[config.mk]
export PLATFORM = asap7
export DESIGN_NAME = cpu_run_ctrl
export DESIGN_NICKNAME = d
export VERILOG_FILES = /design/src/rtl/cpu_run_ctrl_pkg.sv /design/src/rtl/cpu_run_ctrl_sat.sv /design/src/rtl/cpu_run_ctrl.sv
export SDC_FILE = /design/constraint.sdc
export NUM_CORES = 1
export LEC_CHECK = 0
export BUFFER_PORTS_ARGS = -buffer_cell BUFx2_ASAP7_75t_R
export CORE_MARGIN = 2.5
export CORE_UTILIZATION = 49
export CORNER = TC
export CTS_CLUSTER_SIZE = 28
export DETAILED_ROUTE_END_ITERATION = 10
export GPL_TIMING_DRIVEN = 0
export PLACE_DENSITY = 0.78
export SYNTH_ARGS = -nofsm -noshare
export SYNTH_HDL_FRONTEND = slang
export SYNTH_SLANG_ARGS = --single-unit
export TNS_END_PERCENT = 30
[constraint.sdc]
# times in ps, capacitances in fF
create_clock -name clk -period 330 [get_ports clk]
set_input_delay 82.5 -clock clk [delete_from_list [all_inputs] [get_ports clk]]
set_output_delay 82.5 -clock clk [all_outputs]
set_load 0.5 [all_outputs]
[src/rtl/cpu_run_ctrl_pkg.sv]
// Shared types and constants for the core run controller.
package cpu_run_ctrl_pkg;

  // Controller state encoding
  typedef enum logic [2:0] {
    ST_IDLE      = 3'd0,
    ST_RESETTING = 3'd1,
    ST_RUN       = 3'd2,
    ST_PAUSE     = 3'd3,
    ST_STEP      = 3'd4,
    ST_HALTED    = 3'd5
  } run_state_t;

  // Halt cause codes reported on the cause output
  localparam logic [1:0] CAUSE_NONE    = 2'd0;
  localparam logic [1:0] CAUSE_CORE    = 2'd1;
  localparam logic [1:0] CAUSE_TIMEOUT = 2'd2;
  localparam logic [1:0] CAUSE_STOP    = 2'd3;

  // A run is in progress in every state between start and halt
  function automatic logic state_busy(input run_state_t s);
    logic b;
    case (s)
      ST_RESETTING: b = 1'b1;
      ST_RUN:       b = 1'b1;
      ST_PAUSE:     b = 1'b1;
      ST_STEP:      b = 1'b1;
      default:      b = 1'b0;
    endcase
    return b;
  endfunction

  // The core executes only in free-run and single-step states
  function automatic logic state_exec(input run_state_t s);
    logic e;
    case (s)
      ST_RUN:  e = 1'b1;
      ST_STEP: e = 1'b1;
      default: e = 1'b0;
    endcase
    return e;
  endfunction

endpackage

[src/rtl/cpu_run_ctrl_sat.sv]
// Saturating up-counter with synchronous clear and a compare against LIMIT.
module sat_counter #(
  parameter int unsigned    W     = 32,
  parameter logic [W-1:0]   LIMIT = '0
) (
  input  logic         clk,
  input  logic         rst,
  input  logic         clr,
  input  logic         en,
  output logic [W-1:0] q,
  output logic         at_limit
);

  localparam logic [W-1:0] MAX_VAL = {W{1'b1}};

  logic [W-1:0] q_q;

  // Count enabled cycles, holding at all-ones; clear wins over enable
  always_ff @(posedge clk) begin
    if (!rst) begin
      q_q <= {W{1'b0}};
    end else if (clr) begin
      q_q <= {W{1'b0}};
    end else if (en && (q_q != MAX_VAL)) begin
      q_q <= q_q + W'(1);
    end else begin
      q_q <= q_q;
    end
  end

  assign q        = q_q;
  assign at_limit = (q_q == LIMIT);

endmodule

[src/rtl/cpu_run_ctrl.sv]
// Run controller: sequences core reset, free-run, single-step and halt,
// counts execute cycles and captures a0 when the run ends.
module cpu_run_ctrl
  import cpu_run_ctrl_pkg::*;
#(
  parameter int unsigned RESET_CYCLES = 3,
  parameter int unsigned CNT_W        = 32,
  parameter int unsigned MAX_CYCLES   = 50000,
  parameter int unsigned XLEN         = 32
) (
  input  logic             clk,
  input  logic             rst,
  input  logic             start,
  input  logic             step_mode,
  input  logic             step,
  input  logic             stop,
  input  logic             core_halt_req,
  input  logic [XLEN-1:0]  core_a0,
  output logic             core_rst,
  output logic             core_halt,
  output logic             busy,
  output logic             done,
  output logic [1:0]       cause,
  output logic [CNT_W-1:0] cycle_cnt,
  output logic [XLEN-1:0]  result
);

  localparam int unsigned    RW       = $clog2(RESET_CYCLES + 1);
  localparam logic [RW-1:0]  RC_LAST  = RW'(RESET_CYCLES - 1);
  localparam bit             TO_EN    = (MAX_CYCLES != 0);
  // Timeout fires on the execute cycle that sees MAX_CYCLES-1 already counted
  localparam logic [CNT_W-1:0] TO_LIMIT = CNT_W'(MAX_CYCLES - 1);

  run_state_t      state_q, state_d;
  logic [RW-1:0]   rcnt_q, rcnt_d;

  logic            core_rst_q, core_rst_d;
  logic            core_halt_q, core_halt_d;
  logic            busy_q, busy_d;
  logic            done_q, done_d;
  logic [1:0]      cause_q, cause_d;
  logic [XLEN-1:0] result_q, result_d;

  logic            exec_s;
  logic            start_run_s;
  logic            halt_s;
  logic [1:0]      trig_cause_s;
  logic            at_limit_s;
  logic            timeout_s;

  // Execute cycle: core is neither in reset nor halted, as seen on the pins
  assign exec_s    = ~core_rst_q & ~core_halt_q;
  assign timeout_s = TO_EN & at_limit_s;

  sat_counter #(
    .W     (CNT_W),
    .LIMIT (TO_LIMIT)
  ) u_cycle_cnt (
    .clk      (clk),
    .rst      (rst),
    .clr      (start_run_s),
    .en       (exec_s),
    .q        (cycle_cnt),
    .at_limit (at_limit_s)
  );

  // State and reset-length counter registers
  always_ff @(posedge clk) begin
    if (!rst) begin
      state_q <= ST_IDLE;
      rcnt_q  <= RW'(0);
    end else begin
      state_q <= state_d;
      rcnt_q  <= rcnt_d;
    end
  end

  // Next-state logic, including halt trigger detection and its cause
  always_comb begin
    state_d      = state_q;
    rcnt_d       = RW'(0);
    start_run_s  = 1'b0;
    halt_s       = 1'b0;
    trig_cause_s = CAUSE_NONE;
    case (state_q)
      ST_IDLE, ST_HALTED: begin
        if (start) begin
          state_d     = ST_RESETTING;
          start_run_s = 1'b1;
        end else begin
          state_d = state_q;
        end
      end
      ST_RESETTING: begin
        if (stop) begin
          state_d      = ST_HALTED;
          halt_s       = 1'b1;
          trig_cause_s = CAUSE_STOP;
        end else if (rcnt_q == RC_LAST) begin
          state_d = step_mode ? ST_PAUSE : ST_RUN;
        end else begin
          rcnt_d = rcnt_q + RW'(1);
        end
      end
      ST_RUN, ST_STEP: begin
        if (exec_s && stop) begin
          state_d      = ST_HALTED;
          halt_s       = 1'b1;
          trig_cause_s = CAUSE_STOP;
        end else if (exec_s && core_halt_req) begin
          state_d      = ST_HALTED;
          halt_s       = 1'b1;
          trig_cause_s = CAUSE_CORE;
        end else if (exec_s && timeout_s) begin
          state_d      = ST_HALTED;
          halt_s       = 1'b1;
          trig_cause_s = CAUSE_TIMEOUT;
        end else if (state_q == ST_STEP) begin
          // A step grants exactly one execute cycle; a step pulse here is dropped
          state_d = ST_PAUSE;
        end else if (step_mode) begin
          state_d = ST_PAUSE;
        end else begin
          state_d = ST_RUN;
        end
      end
      ST_PAUSE: begin
        if (stop) begin
          state_d      = ST_HALTED;
          halt_s       = 1'b1;
          trig_cause_s = CAUSE_STOP;
        end else if (step) begin
          state_d = ST_STEP;
        end else if (!step_mode) begin
          state_d = ST_RUN;
        end else begin
          state_d = ST_PAUSE;
        end
      end
      default: begin
        state_d = ST_IDLE;
      end
    endcase
  end

  // Output next values follow the upcoming state so pins line up with it
  always_comb begin
    core_rst_d  = (state_d == ST_IDLE) || (state_d == ST_RESETTING);
    core_halt_d = ~state_exec(state_d);
    busy_d      = state_busy(state_d);
    done_d      = (state_d == ST_HALTED);
    if (start_run_s) begin
      cause_d = CAUSE_NONE;
    end else if (halt_s) begin
      cause_d = trig_cause_s;
    end else begin
      cause_d = cause_q;
    end
    if (halt_s) begin
      result_d = core_a0;
    end else begin
      result_d = result_q;
    end
  end

  // Output registers
  always_ff @(posedge clk) begin
    if (!rst) begin
      core_rst_q  <= 1'b1;
      core_halt_q <= 1'b1;
      busy_q      <= 1'b0;
      done_q      <= 1'b0;
      cause_q     <= CAUSE_NONE;
      result_q    <= {XLEN{1'b0}};
    end else begin
      core_rst_q  <= core_rst_d;
      core_halt_q <= core_halt_d;
      busy_q      <= busy_d;
      done_q      <= done_d;
      cause_q     <= cause_d;
      result_q    <= result_d;
    end
  end

  assign core_rst  = core_rst_q;
  assign core_halt = core_halt_q;
  assign busy      = busy_q;
  assign done      = done_q;
  assign cause     = cause_q;
  assign result    = result_q;

endmodule

==> results of run 1 <==
==> cell type report <==
type,instances,area [um^2]
fill,575,34.8
multi-input combinational,240,25.3
sequential,75,21.9
timing repair buffer,136,10.4
inverter,80,3.51
buffer,27,2.90
tap,74,2.16
clock buffer,13,1.81
clock inverter,3,0.262
==> worst max-delay path by stage <==
stage	startpoint	to	slack (ps)
5_1_grt	u_cycle_cnt.q[20]	u_cycle_cnt.q[8]	-7
3_3_place_gp	u_cycle_cnt.q[5]	u_cycle_cnt.q[23]	-19
6_report	u_cycle_cnt.q[20]	u_cycle_cnt.q[8]	-1
3_5_place_dp	u_cycle_cnt.q[5]	u_cycle_cnt.q[23]	-22
4_1_cts	u_cycle_cnt.q[0]	u_cycle_cnt.q[23]	-3
2_1_floorplan	u_cycle_cnt.q[5]	u_cycle_cnt.q[23]	-2
==> worst max-delay path: cells and delay by family, from the launching register on <==
kind | cells | cell delay, ps
simple gates | 6 | 204
buf+inv | 2 | 57
flops | 1 | 55
==> power by group through the flow <==
stage | logic [uW] | clock network [uW] | registers, uW
floorplan | 55.1 | 0 | 305
global placement | 81.7 | 0 | 306
CTS | 84.4 | 209 | 294
global route | 90.8 | 219 | 295
finish | 84.9 | 208 | 294
detailed placement | 82.5 | 0 | 306
==> logic make-up (layout without fill, tap and decap cells) <==
group,count (synthesis),after routing,synth area share [%]
flops,75,75,41.3
xor+xnor,15,15,4.68
buf+inv,107,259,10.9
simple gates,151,151,27.1
compound gates,74,74,16.0
==> what timing repair did <==
action	4_1_cts	5_1_grt
setup buffers	16	11
pin swaps	9	5
resized for setup	7	3
endpoints found under the setup margin	50	40
cloned	1	0
==> Yosys cell counts <==
cell type / count / area [um^2]
NAND2x1: 47 / 4.11
INVx1: 80 / 3.50
OR2x2: 4 / 0.350
AND2x4: 2 / 0.292
AO21x1: 9 / 0.787
AO221x1: 1 / 0.146
AND4x2: 1 / 0.117
OR4x2: 4 / 0.467
DFFHQNx1: 75 / 21.9
AO32x1: 2 / 0.233
AND2x2: 18 / 1.57
BUFx6f: 3 / 0.437
OR5x2: 1 / 0.131
AND5x1: 3 / 0.350
XOR2x2: 1 / 0.160
NOR3x1: 2 / 0.321
OAI21x1: 15 / 1.75
NAND3x1: 1 / 0.160
XNOR2x1: 5 / 0.875
OR5x1: 7 / 0.816
OA211x2: 37 / 4.32
AOI21x1: 4 / 0.467
OR3x1: 18 / 1.57
BUFx2: 17 / 1.24
AND3x1: 15 / 1.31
NOR2x1: 7 / 0.612
AO22x1: 1 / 0.131
OA21x2: 4 / 0.408
BUFx3: 7 / 0.612
XNOR2x2: 9 / 1.44
OR4x1: 10 / 1.02
AND4x1: 11 / 1.12
AO211x2: 1 / 0.233
==> registers in the layout, summed over array words and instances (netlist names) <==
register / flops
state_q: 3
core_halt: 1
core_rst: 1
done: 1
cause: 2
rcnt_q: 2
result: 32
u_cycle_cnt.q: 32
busy: 1
==> cell usage in the layout (no fill, tap or decap), types with 5 or more instances in the layout <==
cell type | netlist | routed
AND2x2 | 18 | 18
OA211x2 | 37 | 37
NOR2x1 | 7 | 7
OR5x1 | 7 | 7
DFFHQNx1 | 75 | 74
INVx1 | 80 | 79
BUFx3 | 7 | 31
AND3x1 | 15 | 14
BUFx6f | 3 | 5
AO21x1 | 9 | 9
BUFx2 | 17 | 134
AND4x1 | 11 | 11
NAND2x1 | 47 | 47
OAI21x1 | 15 | 15
XNOR2x1 | 5 | 5
OR3x1 | 18 | 18
OR4x2 | 4 | 5
OR4x1 | 10 | 9
XNOR2x2 | 9 | 9
==> per-stage QoR <==
stage / cell area [um^2] / worst slack [ps] / setup TNS [ps] / hold WS (ps) / util, %
4_1_cts: 67.1 / -3.50 / -9.74 / 31.6 / 65.1
3_5_place_dp: 63.3 / -21.8 / -578 / 62.7 / 61.4
6_report: 68.2 / -1.29 / -2.46 / 34.1 / 66.2
3_3_place_gp: 63.3 / -18.7 / -548 / 60.7 / 61.4
5_1_grt: 68.2 / -7.42 / -69.7 / 28.0 / 66.2
2_1_floorplan: 53.2 / -1.74 / -12.7 / 58.1 / -
==> per-layer routing <==
metal | share of wire [%] | global-route usage, %
M2 | 37 | 14.2
M3 | 44 | 11.8
M4 | 14 | 3.90
M5 | 5.9 | 2.76
M6 | 0 | 0
M7 | 0 | 0
==> reports/metrics.yaml, run 1 <==
die_h_um: 15.4
fp.dieW_um: 15.4
hold_class: "primary input to flip-flop"
worstRegToRegCells: 8
postCtsHoldBufs: 0
rsz0062_at_grt: "yes"
slew_viol_final: 0
root_buffer: "BUFx2"
leakage_uw: 0.0724
dp_hpwl_mm: 1.02
slowest_stage: "OR4x2"
rrSetupSlack_ps: -1
p_int_uw: 440
wl_m4_um: 182
maxCapViolations: 0
power.density_mw_per_mm2: 8600
avgViaCountPerCell: 6.56
clockBufferDepth: 2
synth_nets: 461
syn_inst: 422
grt-ovfl-total: 0
m2Wirelength_um: 489
p_seq_share_pct: 50.1
num_rows: 37
clock_sinks: 75
crit_type: "flip-flop to flip-flop"
dr_wl_m3_um: 579
grt.total_usage_pct: 6.62
fmax_mhz: 3020
fin_crit_ps: 331
wl_per_cell_um: 2.05
finalSetupViolations: 2
peakVddDrop_v: 0.00348
ys_seq_area_share_pct: 41.3
hold-path-cell-count: 2
ys_ff_latch: 75
worstSetupStartpointType: "flip-flop"
synth_cell_types: 33
worstPathRequired_ps: 384
routed_wl_mm: 1.33
drtAntennaViolNets: 0
cts_tree: "done"
fin_ws_ps: -1.29
grt_start_max_net_pins: 14
placeableCoreArea_um2: 103
r2r_end: "u_cycle_cnt.q[8]"
clk_latency_ps: 67
critPathCaptureType: "flip-flop"
io_buffers: 108
htreeDepth: 3
p_sw_share_pct: 25.0
slew_headroom_pct: 78.6
numCtsBuffers: 9
switching_power_uw: 147
worst_pin_slew_ps: 68.4
violations: "setup timing"
io_pins: 109
dpl.cell_count: 604
holdPathEnd: "state_q[0]"
status: "finished, violations left"
critPathMaxStageDelay_ps: 58
path_cells: "BUFx2 -> OR4x2 -> OR3x1 -> NOR3x1 -> OR3x1 -> BUFx3 -> OR3x1 -> AND3x1"
remaining_drc_errors: 0
crit_arrival_ps: 385
min_from: "rst"
clock_skew_ps: 6.20
r2r_start: "u_cycle_cnt.q[20]"
area_growth_syn_to_layout_pct: 28.8
drt-initial-drc-count: 127
gp_congestion: 0.549
p_clk_share_pct: 35.4
die_area_um2: 237
grt_pass1_vias: 3950
netlist_area_um2: 52.9
avgSynthCellArea_um2: 0.125
diodes: 0
pwr-share-comb_pct: 14.5
vias: 4252
crit_top_cell: "OR3x1"
dr.pass1.iters: 4
finalNonFillerCells: 648
fin_crit_sh_pct: 100
grt_first_pass_wirelength_mm: 2.06
synth_warnings: 1
clk_pin_slew_worst_paths_ps: 38
nNetsFinal: 608
hold_violations: 0
start_util_pct: 51.4
drive_gt1_share_pct: 46.2
cp_max_fo: 8
total_power_uw: 587
Note: power is estimated with default switching activity, not from simulation.
==> run 2, diff against run 1 <==
Settings changed: CORE_ASPECT_RATIO set to 1.25, CORE_UTILIZATION 49 to 50, CTS_BUF_LIST set to BUFx8_ASAP7_75t_R, PLACE_DENSITY 0.78 to 0.8.
==> reports/metrics.yaml, run 2 (synthesized netlist as in run 1, its figures left out) <==
status: "finished, violations left"
violations: "setup timing"
numCtsBuffers: 9
p_int_uw: 438
placeableCoreArea_um2: 101
wl_per_cell_um: 2.02
cts_tree: "done"
io_buffers: 108
p_seq_share_pct: 50.0
diodes: 0
dr.pass1.iters: 3
peakVddDrop_v: 0.00406
hold_violations: 0
avgViaCountPerCell: 6.37
clk_latency_ps: 54
drtAntennaViolNets: 0
nFillCells: 530
htreeDepth: 3
pwr-share-comb_pct: 14.1
grt-ovfl-total: 0
grt_start_max_net_pins: 15
nNetsFinal: 601
clk_pin_slew_worst_paths_ps: 17
worstRegToRegCells: 6
grt_first_pass_wirelength_mm: 1.98
postCtsHoldBufs: 0
dpl.cell_count: 612
switching_power_uw: 156
worst_pin_slew_ps: 63.0
fin_crit_ps: 333
cp_max_fo: 8
fin_crit_sh_pct: 101
num_rows: 41
finalNonFillerCells: 649
drt-initial-drc-count: 83
die_h_um: 16.5
remaining_drc_errors: 0
grt_pass1_vias: 3963
io_pins: 109
clockBufferDepth: 2
p_clk_share_pct: 35.9
layout_commonest_cell: "BUFx2"
critPathCaptureType: "flip-flop"
finalSetupViolations: 13
final_cell_mix: "125 x BUFx2, 80 x INVx1, 73 x DFFHQNx1, 46 x NAND2x1, 37 x OA211x2"
hold-path-cell-count: 2
die_area_um2: 234
crit_arrival_ps: 373
p_sw_share_pct: 26.2
rsz0062_at_grt: "yes"
clock_skew_ps: 3.15
worstPathRequired_ps: 370
start_util_pct: 52.4
drive_gt1_share_pct: 45.9
root_buffer: "BUFx8"
slew_viol_final: 0
routed_wl_mm: 1.31
final_util_pct: 67.6
hold_class: "primary input to flip-flop"
fin_ws_ps: -2.63
vias: 4134
multiInputGateArea_um2: 25.5
maxCapViolations: 0
layout.area.seq_um2: 21.9
clock_sinks: 75
dp_hpwl_mm: 1.02
slew_headroom_pct: 80.3
area_growth_syn_to_layout_pct: 29.0
leakage_uw: 0.0714
power.density_mw_per_mm2: 8710
gp_congestion: 0.512
fp.dieW_um: 14.2
grt.total_usage_pct: 6.59
fmax_mhz: 3010
crit_type: "flip-flop to flip-flop"
worstSetupStartpointType: "flip-flop"
timing.hold.ws_ps: 50.3
run 2: cell count changes in the layout (fill, tap and decap cells not counted), sizes merged:
cell  previous run  this run
BUF            176       165
INV             83        87
run 2: worst paths after layout:
path,from,to,slack (ps)
max reg2reg,u_cycle_cnt.q[1],u_cycle_cnt.q[31],-3
min reg2reg,rcnt_q[0],rcnt_q[0],62
min,rst,state_q[0],50
max,u_cycle_cnt.q[1],u_cycle_cnt.q[31],-3
run 2: critical path, cell delays in order, from the launching register on:
cell and delay (ps):
DFFHQNx1 62, OR4x2 63, OR5x1 56, OR4x2 57
BUFx6f 23, OR4x2 44, AOI21x1 13
run 2: routing by layer:
metal | vias up | global-route usage [%] | wire length [um] | share of wire, %
M1 | 1675 | - | - | -
M2 | 2150 | 13.5 | 485 | 37
M3 | 251 | 12.8 | 596 | 46
M4 | 56 | 3.25 | 158 | 12
M5 | 2 | 2.68 | 68 | 5.2
M6 | 0 | 0 | 0 | 0
M7 | - | 0 | 0 | 0
run 2: layout make-up:
type                       instances  area share (%)
buffer                            27            4.31
clock buffer                       9            2.31
clock inverter                     7           0.940
multi-input combinational        240            37.4
sequential                        75            32.1
timing repair buffer             129            14.3
inverter                          80            5.12
tap                               82            3.50
run 2: power by group through the flow:
stage / sequential (uW) / clock [uW] / combinational, uW
after CTS: 297 / 215 / 84.8
after global placement: 306 / 0 / 81.6
after detailed placement: 306 / 0 / 82.5
after global routing: 297 / 223 / 89.2
after floorplan: 305 / 0 / 55.1
final: 297 / 213 / 84.1
run 2: metrics by stage:
stage | power [uW] | area, um^2 | TNS (ps) | worst slack, ps
2_1_floorplan | 360 | 53.2 | -12.7 | -1.74
3_3_place_gp | 388 | 63.5 | -537 | -18.0
3_5_place_dp | 389 | 63.5 | -616 | -20.6
4_1_cts | 597 | 66.9 | -335 | -13.0
5_1_grt | 610 | 68.3 | -210 | -8.39
6_report | 595 | 68.3 | -9.34 | -2.63
run 2: timing repair:
item,4_1_cts,5_1_grt
resized for setup,7,7
pin swaps,9,7
cloned,1,0
setup endpoints to repair,45,55
setup buffers,9,11
